===== config.mk =====
export PLATFORM = asap7
export DESIGN_NAME = fill_cmd_scheduler_flat
export DESIGN_NICKNAME = d
export VERILOG_FILES = /design/src/rtl/fill_cmd_scheduler_if.sv /design/src/rtl/fill_cmd_scheduler.sv /design/src/flat_wrapper.sv
export SDC_FILE = /design/constraint.sdc
export NUM_CORES = 1
export LEC_CHECK = 0
export BUFFER_PORTS_ARGS = -buffer_cell BUFx2_ASAP7_75t_R
export CAP_MARGIN = 30
export CORE_MARGIN = 1
export CORE_UTILIZATION = 44
export CORNER = BC
export DETAILED_ROUTE_END_ITERATION = 10
export PLACE_DENSITY = 0.64
export SYNTH_ARGS = -nofsm -noshare
export SYNTH_HDL_FRONTEND = slang
export SYNTH_SLANG_ARGS = --single-unit

===== constraint.sdc =====
# times in ps, capacitances in fF
create_clock -name clk -period 270 [get_ports clk]
set_clock_uncertainty 15 [all_clocks]
set_input_delay 27 -clock clk [delete_from_list [all_inputs] [get_ports clk]]
set_output_delay 27 -clock clk [all_outputs]
set_load 3 [all_outputs]

===== src/rtl/fill_cmd_scheduler_if.sv =====
// Host/engine-side signal bundle for fill_cmd_scheduler.
// The master is the environment (host plus fill engine); the slave is the scheduler.
interface fill_cmd_scheduler_if;
  logic        cmd_valid;
  logic [15:0] cmd_x1;
  logic [15:0] cmd_y1;
  logic [15:0] cmd_x2;
  logic [15:0] cmd_y2;
  logic        cmd_value;
  logic        cmd_ready;
  logic        fill_busy;
  logic [15:0] X1;
  logic [15:0] Y1;
  logic [15:0] X2;
  logic [15:0] Y2;
  logic        fill_value;
  logic        start_fill;

  modport master (
    output cmd_valid, cmd_x1, cmd_y1, cmd_x2, cmd_y2, cmd_value, fill_busy,
    input  cmd_ready, X1, Y1, X2, Y2, fill_value, start_fill
  );

  modport slave (
    input  cmd_valid, cmd_x1, cmd_y1, cmd_x2, cmd_y2, cmd_value, fill_busy,
    output cmd_ready, X1, Y1, X2, Y2, fill_value, start_fill
  );
endinterface


===== src/rtl/fill_cmd_scheduler.sv =====
// Queues host rectangle-fill commands and issues them one at a time to the fill engine.
// Optional FILL_CLIP_EN: clamp/discard commands against the SCREEN_W x SCREEN_H screen at push.
module fill_cmd_scheduler #(
  parameter int unsigned DEPTH    = 4,
  parameter int unsigned SCREEN_W = 640,
  parameter int unsigned SCREEN_H = 480,
  parameter int unsigned TIMEOUT  = 1023
) (
  input  logic                  clk,
  input  logic                  reset_n,
  fill_cmd_scheduler_if.slave   bus,
  input  logic                  err_clear,
  output logic [3:0]            pending,
  output logic                  overflow,
  output logic                  timeout_err
);

  localparam int unsigned AW   = $clog2(DEPTH);
  localparam int unsigned CntW = $clog2(TIMEOUT + 1);
  localparam logic [AW:0]       Full   = DEPTH[AW:0];
  localparam logic [CntW-1:0]   CntMax = CntW'(TIMEOUT - 1);

  typedef struct packed {
    logic [15:0] x1;
    logic [15:0] y1;
    logic [15:0] x2;
    logic [15:0] y2;
    logic        value;
  } cmd_t;

  typedef enum logic [2:0] {StIdle, StLoad, StIssue, StWaitB, StWaitD} state_e;

  cmd_t            mem_q [DEPTH];
  logic [AW-1:0]   wr_ptr_q, rd_ptr_q;
  logic [AW:0]     count_q;
  state_e          state_q;
  logic [CntW-1:0] cnt_q;
  logic [15:0]     x1_q, y1_q, x2_q, y2_q;
  logic            value_q, start_q, overflow_q, timeout_q;

  cmd_t norm;
  logic keep, full, push, drop, pop;
  logic [4:0] count_ext;

  always_comb begin
    norm       = '0;
    norm.x1    = (bus.cmd_x1 < bus.cmd_x2) ? bus.cmd_x1 : bus.cmd_x2;
    norm.x2    = (bus.cmd_x1 < bus.cmd_x2) ? bus.cmd_x2 : bus.cmd_x1;
    norm.y1    = (bus.cmd_y1 < bus.cmd_y2) ? bus.cmd_y1 : bus.cmd_y2;
    norm.y2    = (bus.cmd_y1 < bus.cmd_y2) ? bus.cmd_y2 : bus.cmd_y1;
    norm.value = bus.cmd_value;
    keep       = 1'b1;
`ifdef FILL_CLIP_EN
    if (32'(norm.x2) > SCREEN_W - 1) norm.x2 = 16'(SCREEN_W - 1);
    if (32'(norm.y2) > SCREEN_H - 1) norm.y2 = 16'(SCREEN_H - 1);
    // Fully off-screen commands vanish without touching the FIFO or the overflow flag.
    keep = (32'(norm.x1) < SCREEN_W) && (32'(norm.y1) < SCREEN_H);
`endif
  end

`ifndef FILL_CLIP_EN
  logic [31:0] unused_screen;
  assign unused_screen = SCREEN_W ^ SCREEN_H;
`endif

  assign full = (count_q == Full);
  assign push = bus.cmd_valid && !full && keep;
  assign drop = bus.cmd_valid && full && keep;
  assign pop  = (state_q == StLoad);

  always_ff @(posedge clk) begin
    if (push) mem_q[wr_ptr_q] <= norm;
  end

  always_ff @(posedge clk) begin
    if (!reset_n) begin
      wr_ptr_q   <= '0;
      rd_ptr_q   <= '0;
      count_q    <= '0;
      state_q    <= StIdle;
      cnt_q      <= '0;
      x1_q       <= '0;
      y1_q       <= '0;
      x2_q       <= '0;
      y2_q       <= '0;
      value_q    <= 1'b0;
      start_q    <= 1'b0;
      overflow_q <= 1'b0;
      timeout_q  <= 1'b0;
    end else begin
      if (push) wr_ptr_q <= wr_ptr_q + 1'b1;
      if (pop)  rd_ptr_q <= rd_ptr_q + 1'b1;
      case ({push, pop})
        2'b10:   count_q <= count_q + 1'b1;
        2'b01:   count_q <= count_q - 1'b1;
        default: ;
      endcase
      if (drop) overflow_q <= 1'b1;
      start_q <= 1'b0;
      case (state_q)
        StIdle: if (count_q != '0) state_q <= StLoad;
        StLoad: begin
          x1_q    <= mem_q[rd_ptr_q].x1;
          y1_q    <= mem_q[rd_ptr_q].y1;
          x2_q    <= mem_q[rd_ptr_q].x2;
          y2_q    <= mem_q[rd_ptr_q].y2;
          value_q <= mem_q[rd_ptr_q].value;
          start_q <= 1'b1;
          state_q <= StIssue;
        end
        StIssue: begin
          cnt_q   <= '0;
          state_q <= StWaitB;
        end
        StWaitB: begin
          if (bus.fill_busy) begin
            state_q <= StWaitD;
          end else if (cnt_q == CntMax) begin
            timeout_q <= 1'b1;
            state_q   <= StIdle;
          end else begin
            cnt_q <= cnt_q + 1'b1;
          end
        end
        StWaitD: if (!bus.fill_busy) state_q <= StIdle;
        default: state_q <= StIdle;
      endcase
      // Placed last so a clear wins over a set in the same cycle.
      if (err_clear) begin
        overflow_q <= 1'b0;
        timeout_q  <= 1'b0;
      end
    end
  end

  assign count_ext      = 5'(count_q);
  assign pending        = (count_ext > 5'd15) ? 4'd15 : count_ext[3:0];
  assign overflow       = overflow_q;
  assign timeout_err    = timeout_q;
  assign bus.cmd_ready  = !full;
  assign bus.X1         = x1_q;
  assign bus.Y1         = y1_q;
  assign bus.X2         = x2_q;
  assign bus.Y2         = y2_q;
  assign bus.fill_value = value_q;
  assign bus.start_fill = start_q;

endmodule


===== src/flat_wrapper.sv =====
// flat-port wrapper written by rule: the top's interface ports become plain ports
module fill_cmd_scheduler_flat 
#(
  parameter int unsigned DEPTH    = 4,
  parameter int unsigned SCREEN_W = 640,
  parameter int unsigned SCREEN_H = 480,
  parameter int unsigned TIMEOUT  = 1023
)
  (clk, reset_n, err_clear, pending, overflow, timeout_err, bus_cmd_valid, bus_cmd_x1, bus_cmd_y1, bus_cmd_x2, bus_cmd_y2, bus_cmd_value, bus_fill_busy, bus_cmd_ready, bus_X1, bus_Y1, bus_X2, bus_Y2, bus_fill_value, bus_start_fill);
  fill_cmd_scheduler_if bus_i ();
  input  logic clk;
  input  logic reset_n;
  input  logic err_clear;
  output logic [3:0] pending;
  output logic overflow;
  output logic timeout_err;
  input wire logic [$bits(bus_i.cmd_valid)-1:0] bus_cmd_valid;
  input wire logic [$bits(bus_i.cmd_x1)-1:0] bus_cmd_x1;
  input wire logic [$bits(bus_i.cmd_y1)-1:0] bus_cmd_y1;
  input wire logic [$bits(bus_i.cmd_x2)-1:0] bus_cmd_x2;
  input wire logic [$bits(bus_i.cmd_y2)-1:0] bus_cmd_y2;
  input wire logic [$bits(bus_i.cmd_value)-1:0] bus_cmd_value;
  input wire logic [$bits(bus_i.fill_busy)-1:0] bus_fill_busy;
  output wire logic [$bits(bus_i.cmd_ready)-1:0] bus_cmd_ready;
  output wire logic [$bits(bus_i.X1)-1:0] bus_X1;
  output wire logic [$bits(bus_i.Y1)-1:0] bus_Y1;
  output wire logic [$bits(bus_i.X2)-1:0] bus_X2;
  output wire logic [$bits(bus_i.Y2)-1:0] bus_Y2;
  output wire logic [$bits(bus_i.fill_value)-1:0] bus_fill_value;
  output wire logic [$bits(bus_i.start_fill)-1:0] bus_start_fill;
  assign bus_i.cmd_valid = bus_cmd_valid;
  assign bus_i.cmd_x1 = bus_cmd_x1;
  assign bus_i.cmd_y1 = bus_cmd_y1;
  assign bus_i.cmd_x2 = bus_cmd_x2;
  assign bus_i.cmd_y2 = bus_cmd_y2;
  assign bus_i.cmd_value = bus_cmd_value;
  assign bus_i.fill_busy = bus_fill_busy;
  assign bus_cmd_ready = bus_i.cmd_ready;
  assign bus_X1 = bus_i.X1;
  assign bus_Y1 = bus_i.Y1;
  assign bus_X2 = bus_i.X2;
  assign bus_Y2 = bus_i.Y2;
  assign bus_fill_value = bus_i.fill_value;
  assign bus_start_fill = bus_i.start_fill;
  fill_cmd_scheduler #(.DEPTH(DEPTH), .SCREEN_W(SCREEN_W), .SCREEN_H(SCREEN_H), .TIMEOUT(TIMEOUT)) u_core (.clk(clk), .reset_n(reset_n), .bus(bus_i), .err_clear(err_clear), .pending(pending), .overflow(overflow), .timeout_err(timeout_err));
endmodule

==> out/results.ini, run 1 <==
[cells_and_area]
drive_above_1_share_pct=44.2
final_util_pct=50.3
layout_common_cells=DFFHQNx1, BUFx2, NAND2x1, INVx1, OA211x2
final_nets=2413
num_antenna_cells=0
final_common_cell=DFFHQNx1
nFillCells=2930
post_route_insts_no_fill=2536
area_growth_pct=12.9

[floorplanning]
core-area_um2=596
floorplan.rows=90
io-pin-count=143
floorplan.die_area_um2=705
chipWidth_um=26.6
floorplan.die.height_um=26.6
initial_utilization_pct=44.6

[worst_hold_path]
worstHoldPathType=input port to flip-flop
min_from=reset_n
hold-path-cell-count=3

[sta]
tightestPinTransition_ps=115
timing.final.crit_period_ps=265
final_max_slew_viol_count=0
final.setup.tns_ps=0
final_worst_hold_slack_ps=3.66
rsz0062_at_grt=false
count_of_final_setup_violators=0
report.final.hold_viol_count=0
max_freq_mhz=3780
tcrit_tclk_final_pct=98.0
timing.slew.headroom_pct=64.2

[detailed_routing]
avgRoutedWirePerCell_um=2.53
dr.first_iter.drc_count=386
vias=20000
vias_per_cell=7.90
drt_first_pass_iters=6
drc_errors=0
detail-route-antenna-nets=0
wirelength_um=6420

[critical_path]
worst-r2r-cell-count=7
critical_path.reg2reg.startpoint=u_core.count_q[0]$_SDFFE_PN0P_
worst_path_most_repeated_cell=NAND2x1
timing.critical_path.slowest_cell_delay_ps=50
path_cells=NAND2x1 -> OR2x2 -> NAND2x1 -> OR3x4 -> BUFx6f -> NAND2x1 -> OA21x2
worst_path_dominant_cell_family=simple AND/OR/NAND/NOR gates
path_class=flip-flop to flip-flop
worstPathRequired_ps=313
critical_path.startpoint=u_core.count_q[0]$_SDFFE_PN0P_
cp-start-kind=flip-flop
worst_ep_arrival_time_ps=307
endpoint_kind=flip-flop
worst-path-stages=7
critical-path-slowest-cell=OR3x4
worst_path_fanout_max=35
number_of_buffers_and_inverters_on_the_critical_path=1

[global_route]
grt_util_m3_pct=22.5
grt_pass1_wl_um=9780
globalRoutem2Util_pct=25.9
gr-usage-all-layers_pct=10.7
grt_use_m4_pct=1.68
grt_max_degree=104
grt_overflow=0
number_of_global_route_vias_before_repair=18200
grt-busiest-layer=M2

[synth]
synth.yosys.seq_area_share_pct=38.2
ys_seq_elements=348
synthesized_nets=2170
avgSynthCellArea_um2=0.126
yosysWarningCount=1
synthesis.instances=2100
mappedNetlistArea_um2=265
post_synth_num_cell_types=38

[clock_network]
cts.clk_slew.worst_paths_ps=14
cts_buffers=20
max-clock-path-buffers=3
cts_sink_count=348
cts_root_buffer_type=BUFx8
cts-htree-levels=1
post_cts_resized=0
insertion_delay_ps=71
cts_tree=done

[run_status]
run_status=complete, no violations

[placed_design]
globalplace.congestion=0.562
detailedPlacementHpwl_um=4070
numPortBuffers=141
placed_cells_incl_taps=2342

[power_and_ir_drop]
power.total_uw=9340
power.density_cell_area_nw_per_um2=31200
vdd.ir_drop.worst_mv=7.49
leakagePower_uw=0.193

[run]
drv_cap=0

==> what timing repair did <==
action	4_1_cts	5_1_grt
setup buffers	0	0
hold buffers	158	1
endpoints found under the hold margin	272	1
==> metrics by stage <==
step                cell area [um^2]  setup WS [ps]
floorplan                        265           1.34
global placement                 279          -7.75
detailed placement               279          -9.70
CTS                              300           9.69
global route                     300           1.96
finish                           300           5.37
==> cell type report <==
cell class	instances	area [um^2]	share of cell area [%]
clock buffer	30	8.57	2.86
clock inverter	5	0.408	0.136
inverter	282	12.4	4.13
multi-input combinational	1278	137	45.8
sequential	348	101	33.9
tap	180	5.25	1.75
tie	1	0.0437	0.0146
timing repair buffer	412	34.2	11.4
==> worst paths after layout <==
check	to	slack, ps
max	u_core.mem_q[2][36]$_DFFE_PP_	5
min	u_core.count_q[2]$_SDFFE_PN0P_	4
max reg2reg	u_core.mem_q[2][36]$_DFFE_PP_	5
min reg2reg	u_core.mem_q[0][47]$_DFFE_PP_	21
==> metal layers <==
layer | wire length (um) | vias up
M1 | - | 7650
M2 | 2560 | 11100
M3 | 3180 | 1180
M4 | 556 | 145
M5 | 129 | 0
M6 | 0 | 0
M7 | 0 | -
==> cells by family after synthesis <==
logic type	after synthesis	share of synthesized area, %
fa+ha+maj	9	0.445
xor+xnor	27	1.65
other cells	1	0.0165
buf+inv	473	10.1
compound gates	589	28.0
flops	348	38.2
simple gates	653	21.6
==> power breakdown <==
group | switching, uW | internal, uW
Sequential | 522 | 3530
Clock | 725 | 911
Combinational | 1660 | 1990
==> Yosys cell counts <==
cell      number  share of area, %
XOR2x2         4              0.24
AO31x2         1             0.088
OR3x2          1             0.038
AND5x1         3              0.13
AO221x1        7              0.38
AND2x2        56               1.8
OA21x2       147               5.7
OR4x1          7              0.27
BUFx2        174               4.8
DFFHQNx1     348                38
MAJx2          9              0.44
XNOR2x1        3              0.20
OA31x2        65               5.4
BUFx4f         2             0.088
TIELOx1        1             0.016
NAND2x1      288               9.5
AO222x2        1             0.066
XNOR2x2       20               1.2
AO221x2        1             0.060
OA221x2        1             0.088
OR2x2         17              0.56
BUFx3         13              0.43
OA211x2      264                12
AOI221x1       1             0.077
AOI22x1       13              0.71
AO22x2         1             0.055
AOI21x1       11              0.48
AO32x1        16              0.70
AND3x1        43               1.4
AO22x1        35               1.7
OR3x1        223               7.4
AO21x1        17              0.56
AND4x1         5              0.19
INVx2          1             0.022
OAI21x1        8              0.35
NOR2x1        10              0.33
INVx1        281               4.6
BUFx6f         2              0.11
==> state kept, by name, indices dropped and copies added, names as in the netlist, 2 cells and up <==
name and flops:
u_core.bus.Y2 16, u_core.bus.Y1 16, u_core.bus.X2 16, u_core.rd_ptr_q 2
u_core.count_q 3, u_core.cnt_q 10, u_core.wr_ptr_q 2, u_core.mem_q 260
u_core.bus.X1 16, u_core.state_q 3
==> tightest hold or removal path: stages <==
cell and delay [ps]:
BUFx2 11, BUFx2 33, OA21x2 24
(Power assumes the default switching activity.)
==> inputs of run 2 (changes only) <==
==> constraint.sdc (replaced) <==
# times in ps, capacitances in fF
create_clock -name clk -period 220 [get_ports clk]
set_clock_uncertainty 15 [all_clocks]
set_input_delay 22 -clock clk [delete_from_list [all_inputs] [get_ports clk]]
set_output_delay 22 -clock clk [all_outputs]
set_load 3 [all_outputs]
==> run 2 against run 1 <==
The flow now finishes with violations (negative setup slack). Maximum frequency rose by 13%. Core utilization rose by 3.6 points. Worst setup slack got worse by 20 ps. Sequential cell count did not move. Routed wire length rose by 2.8%. Die area did not move. Sequential share of layout area fell by 2.3 points.
==> out/results.ini, run 2 (same netlist as run 1, synthesis figures left out) <==
[run_status]
run_status=finished with violations
violations=negative setup slack

[detailed_routing]
drc_errors=0  ; unchanged
dr.first_iter.drc_count=322  ; -17%
wirelength_um=6600  ; +2.8%
detail-route-antenna-nets=0  ; unchanged
drt_first_pass_iters=4  ; -2
avgRoutedWirePerCell_um=2.46  ; -2.8%
vias_per_cell=7.74  ; -2.0%
vias=20800  ; +3.6%

[critical_path]
worst_ep_arrival_time_ps=277  ; -30 ps
number_of_buffers_and_inverters_on_the_critical_path=2  ; +1
cp-start-kind=flip-flop
worst_path_most_repeated_cell=NAND2x2
worstPathRequired_ps=263  ; -50 ps
critical-path-slowest-cell=OR3x4
path_class=flip-flop to flip-flop
worst_path_fanout_max=17  ; -51%
worst_path_dominant_cell_family=simple AND/OR/NAND/NOR gates
endpoint_kind=flip-flop
timing.critical_path.slowest_cell_delay_ps=46  ; -4 ps
path_cells=NAND2x1 -> OR2x2 -> NAND2x2 -> OR3x4 -> BUFx12f -> BUFx6f -> NAND2x2 -> OA31x2

[cells_and_area]
final_util_pct=53.9  ; +3.6 points
nFillCells=3030  ; +3.4%
final_nets=2558  ; +6.0%
post_route_insts_no_fill=2681  ; +5.7%
area_growth_pct=21.1
final_common_cell=DFFHQNx1
largest_register=u_core.mem_q
num_antenna_cells=0  ; unchanged
final-seq-area_um2=102  ; about the same
number_of_flip_flops_under_the_largest_register_name=260  ; unchanged
multiInputGateArea_um2=141  ; +2.7%
layout_common_cells=DFFHQNx1, BUFx2, INVx1, OA211x2, NAND2x1
drive_above_1_share_pct=50.5  ; +6.3 points

[floorplanning]
floorplan.rows=90  ; unchanged
io-pin-count=143  ; unchanged
initial_utilization_pct=44.6  ; unchanged
chipWidth_um=26.6  ; unchanged
floorplan.die_area_um2=705  ; unchanged
floorplan.die.height_um=26.6  ; unchanged
core-area_um2=596  ; unchanged

[global_route]
gr-usage-all-layers_pct=10.8  ; +0.075 points
number_of_global_route_vias_before_repair=18300  ; +0.83%
grt_max_degree=45  ; -57%
grt_pass1_wl_um=9860  ; +0.81%
grt_overflow=0  ; unchanged

[sta]
timing.final.crit_period_ps=235  ; -30.1 ps
final_worst_hold_slack_ps=3.53  ; -0.135 ps
tightestPinTransition_ps=93.1  ; -21.6 ps
tcrit_tclk_final_pct=107  ; +8.6 points
final_max_slew_viol_count=0  ; unchanged
rsz0062_at_grt=true
max_freq_mhz=4260  ; +13%
report.final.hold_viol_count=0  ; unchanged
worst_slack_ps=-14.6  ; -19.9 ps
timing.slew.headroom_pct=70.9  ; +6.8 points
count_of_final_setup_violators=235  ; +235

[run]
drv_cap=0  ; unchanged

[clock_network]
cts_tree=done
cts.clk_slew.worst_paths_ps=17  ; +3 ps
cts_buffers=20  ; unchanged
insertion_delay_ps=71  ; about the same
cts_root_buffer_type=BUFx8
max-clock-path-buffers=3  ; unchanged
cts_sink_count=348  ; unchanged
cts-htree-levels=1  ; unchanged

[power_and_ir_drop]
power.density_cell_area_nw_per_um2=36300  ; +16%
vdd.ir_drop.worst_mv=12.6  ; +68%
leakagePower_uw=0.224  ; +16%

[worst_hold_path]
worstHoldPathType=input port to flip-flop

[placed_design]
globalplace.congestion=0.559  ; -0.62%
detailedPlacementHpwl_um=4350  ; +6.9%
placed_cells_incl_taps=2458  ; +5.0%
numPortBuffers=141  ; unchanged

## run 2: power by group
group | internal (uW) | switching (uW)
registers | 4330 | 694
logic | 2680 | 2110
clock network | 956 | 886
## run 2: routing by layer
| metal | wire, um | global-route usage [%] | up-vias | part of all wire, % |
|---|---|---|---|---|
| M7 | 0 | 0 | - | 0 |
| M6 | 0 | 0 | 0 | 0 |
| M5 | 122 | 1.56 | 0 | 1.8 |
| M4 | 651 | 2.18 | 116 | 9.9 |
| M3 | 3180 | 21.8 | 1193 | 48 |
| M2 | 2650 | 26.6 | 11500 | 40 |
| M1 | - | - | 7940 | - |
## run 2: repair_timing
item	CTS	global route
setup buffers	4	24
pin swaps	27	30
setup endpoints to repair	165	240
cloned	3	10
gates resized for setup	40	51
hold buffers	146	1
hold endpoints to repair	314	2
## run 2: path summary, 6_finish.rpt
kind         cells after the start                           start                       endpoint  slack, ps
min                              5                   bus_cmd_y1[0]   u_core.mem_q[1][1]$_DFFE_PP_          4
min reg2reg                      1   u_core.mem_q[2][47]$_DFFE_PP_  u_core.mem_q[2][47]$_DFFE_PP_         21
max                              8  u_core.count_q[0]$_SDFFE_PN0P_  u_core.mem_q[3][56]$_DFFE_PP_        -15
max reg2reg                      8  u_core.count_q[0]$_SDFFE_PN0P_  u_core.mem_q[3][56]$_DFFE_PP_        -15
## run 2: per-stage QoR
stage | cell area, um^2 | total power [uW] | setup TNS (ps) | setup slack, ps
finish | 321 | 11700 | -2021 | -14.6
global route | 321 | 12000 | -2432 | -17.0
CTS | 316 | 11600 | -751 | -8.47
detailed placement | 294 | 9680 | -6560 | -46.9
global placement | 294 | 9630 | -6271 | -46.0
floorplan | 275 | 8860 | -3848 | -28.2
## run 2: area by class of cell
| cell class | instances | share of cell area, % |
|---|---|---|
| multi-input combinational | 1279 | 43.9 |
| sequential | 348 | 31.6 |
| timing repair buffer | 556 | 16.4 |
| inverter | 282 | 3.86 |
| clock buffer | 28 | 2.30 |
| tap | 180 | 1.63 |
| clock inverter | 7 | 0.263 |
| tie | 1 | 0.0136 |
## run 2: tightest hold or removal path, cell delays in order
cell	delay, ps
BUFx2	11
BUFx2	15
BUFx3	14
AO32x1	19
OA21x2	18
==> inputs of run 3 (changes only) <==
--- a/config.mk
+++ b/config.mk
@@ -7,6 +7,7 @@
 export LEC_CHECK = 0
 export BUFFER_PORTS_ARGS = -buffer_cell BUFx2_ASAP7_75t_R
 export CAP_MARGIN = 30
+export CORE_ASPECT_RATIO = 1.75
 export CORE_MARGIN = 1
 export CORE_UTILIZATION = 44
 export CORNER = BC
==> run 3 against run 2 <==
The run still ends with negative setup slack unresolved. Non-clock buffer count fell by 17. Critical path depth fell by 1. Cell area fell by 0.35%. Core utilization fell by 0.58 points. Sequential power barely moved. Clock power fell by 5%. Combinational power barely moved. Die area rose by 0.54%. Maximum frequency fell by 0.73%. Hold slack improved by 0.24 ps. Critical endpoint is now u_core.mem_q[1][11]$_DFFE_PP_. Largest power group unchanged.
==> out/results.ini, run 3 (same netlist as run 1, synthesis figures left out) <==
[worst_hold_path]
min_from=bus_cmd_y1[5]
hold-path-cell-count=5  ; unchanged
min_delay_worst_endpoint=u_core.mem_q[3][6]$_DFFE_PP_
worstHoldPathType=input port to flip-flop

[sta]
max_freq_mhz=4230  ; -0.73%
final.setup.tns_ps=-1636  ; +385 ps
count_of_final_setup_violators=223  ; -5.1%
final_max_slew_viol_count=0  ; unchanged
final_worst_hold_slack_ps=3.77  ; +0.243 ps
worst_slack_ps=-16.3  ; -1.74 ps
timing.final.crit_period_ps=236  ; +1.74 ps
rsz0062_at_grt=true
timing.slew.headroom_pct=60.4  ; -10 points
report.final.hold_viol_count=0  ; unchanged
tightestPinTransition_ps=127  ; +33.5 ps
tcrit_tclk_final_pct=107  ; +0.79 points

[power_and_ir_drop]
power.density_cell_area_nw_per_um2=36000  ; -0.86%
comb_power_share_pct=41.3  ; +0.2 points
seq_power_share_pct=43.6  ; +0.5 points
netSwitchingFraction_pct=31.7  ; about the same
p_sw_uw=3650  ; -1.1%
clock_network_power_share_pct=15.1  ; -0.7 points
vdd.ir_drop.worst_mv=10.1  ; -20%
internal-power_uw=7870  ; -1.2%
leakagePower_uw=0.221  ; -1.7%

[cells_and_area]
nFillCells=3145  ; +3.8%
area_growth_pct=20.6
final-seq-area_um2=101  ; about the same
drive_above_1_share_pct=49.5  ; -0.98 points
largest_register=u_core.mem_q
layout_common_cells=DFFHQNx1, INVx1, BUFx2, OA211x2, NAND2x1
final_nets=2538  ; -0.78%
multiInputGateArea_um2=140  ; -0.55%
post_route_insts_no_fill=2720  ; +1.5%
postLayoutCellArea_um2=320  ; -0.35%
number_of_flip_flops_under_the_largest_register_name=260  ; unchanged
num_antenna_cells=0  ; unchanged
final_common_cell=DFFHQNx1

[critical_path]
reg2reg_to=u_core.mem_q[1][11]$_DFFE_PP_
endpoint_kind=flip-flop
critical_path.startpoint=u_core.count_q[0]$_SDFFE_PN0P_
worst_path_dominant_cell_family=simple AND/OR/NAND/NOR gates
worst-r2r-cell-count=7  ; -1
worstPathRequired_ps=267  ; +5 ps
number_of_buffers_and_inverters_on_the_critical_path=1  ; -1
worst_ep_arrival_time_ps=283  ; +6 ps
cp-start-kind=flip-flop
critical_path.reg2reg.startpoint=u_core.count_q[0]$_SDFFE_PN0P_
critical-path-slowest-cell=OR3x4
timing.reg2reg.setup_slack_ps=-16  ; -2 ps
worst_path_fanout_max=22  ; +5
path_cells=NAND2x1 -> OR2x2 -> NAND2x2 -> OR3x4 -> BUFx6f -> OR3x1 -> OA211x2
path_class=flip-flop to flip-flop
timing.critical_path.slowest_cell_delay_ps=45  ; about the same

[floorplanning]
floorplan.rows=120  ; +33%
chipWidth_um=20.6  ; -23%
initial_utilization_pct=44.2  ; -0.32 points
floorplan.die.height_um=34.5  ; +30%
core-area_um2=600  ; +0.73%
io-pin-count=143  ; unchanged
floorplan.die_area_um2=709  ; +0.54%

[clock_network]
max-clock-path-buffers=3  ; unchanged
cts.clk_slew.worst_paths_ps=18  ; about the same
insertion_delay_ps=70  ; about the same
cts_buffers=18  ; -10%
cts_tree=done
cts_sink_count=348  ; unchanged
cts-htree-levels=1  ; unchanged
cts_root_buffer_type=BUFx8

[global_route]
grt_util_m3_pct=26.6  ; +4.8 points
grt_use_m4_pct=1.40  ; -0.78 points
grt-busiest-layer=M3
grt_pass1_wl_um=10100  ; +2.3%
grt_overflow=0  ; unchanged
gr-usage-all-layers_pct=11.0  ; +0.23 points
globalRoutem2Util_pct=22.7  ; -3.9 points
grt_max_degree=56  ; +24%
number_of_global_route_vias_before_repair=18700  ; +2.1%

[run_status]
run_status=finished with violations
violations=negative setup slack

[detailed_routing]
vias_per_cell=7.38  ; -4.7%
wirelength_um=6690  ; +1.4%
avgRoutedWirePerCell_um=2.46  ; about the same
drt_first_pass_iters=5  ; +1
detail-route-antenna-nets=0  ; unchanged
vias=20100  ; -3.3%
drc_errors=0  ; unchanged
dr.first_iter.drc_count=506  ; +57%

[run]
drv_cap=0  ; unchanged

[placed_design]
post-place-ws_ps=-45.5  ; +1.43 ps
placed_cells_incl_taps=2530  ; +2.9%
detailedPlacementHpwl_um=4690  ; +7.8%
globalplace.congestion=0.560  ; +0.29%
placedInstanceArea_um2=297  ; +1.2%
numPortBuffers=141  ; unchanged

## run 3: per-stage QoR
step           power [uW]  utilization, %
2_1_floorplan        8860               -
3_3_place_gp         9640            49.5
3_5_place_dp         9690            49.5
4_1_cts             11500            52.8
5_1_grt             11800            53.4
6_report            11500            53.4
## run 3: timing repair
action	4_1_cts	5_1_grt
gates cloned	2	6
hold buffers	132	0
pin swaps	20	18
resized for setup	27	29
setup buffers	4	14
endpoints found under the setup margin	140	247
endpoints found under the hold margin	312	0
## run 3: worst max path at each step
stage | cells past startpoint | slack, ps | to
3_5_place_dp | 10 | -45 | u_core.mem_q[0][9]$_DFFE_PP_
3_3_place_gp | 10 | -45 | u_core.mem_q[0][9]$_DFFE_PP_
6_report | 7 | -16 | u_core.mem_q[1][11]$_DFFE_PP_
5_1_grt | 8 | -21 | u_core.mem_q[3][55]$_DFFE_PP_
2_1_floorplan | 9 | -28 | u_core.mem_q[0][40]$_DFFE_PP_
4_1_cts | 8 | -8 | u_core.mem_q[2][54]$_DFFE_PP_
## run 3: final cells by class
| class | count | share of cell area (%) |
|---|---|---|
| inverters | 282 | 3.88 |
| clock buffers | 31 | 2.23 |
| tie cells | 1 | 0.0137 |
| flip-flops and latches | 348 | 31.7 |
| well taps | 240 | 2.19 |
| repair buffers | 539 | 16.1 |
| clock inverters | 1 | 0.100 |
| multi-input cells | 1278 | 43.8 |
## run 3: power by group through the flow
stage / registers, uW / logic, uW / clock network (uW)
4_1_cts: 5020 / 4700 / 1740
3_3_place_gp: 5100 / 4540 / 0
2_1_floorplan: 5050 / 3810 / 0
5_1_grt: 5070 / 4970 / 1810
3_5_place_dp: 5110 / 4580 / 0
6_report: 5020 / 4760 / 1740
## run 3: routing by layer
metal | wire length (um) | vias up
M7 | 0 | -
M6 | 0 | 0
M5 | 118 | 0
M4 | 465 | 95
M3 | 3750 | 945
M2 | 2360 | 11100
M1 | - | 7897
## run 3: worst reg2reg max path: stages, from the launching register on
cell and delay [ps]:
DFFHQNx1 41, NAND2x1 13, OR2x2 20, NAND2x2 10, OR3x4 46, BUFx6f 28, OR3x1 28, OA211x2 27
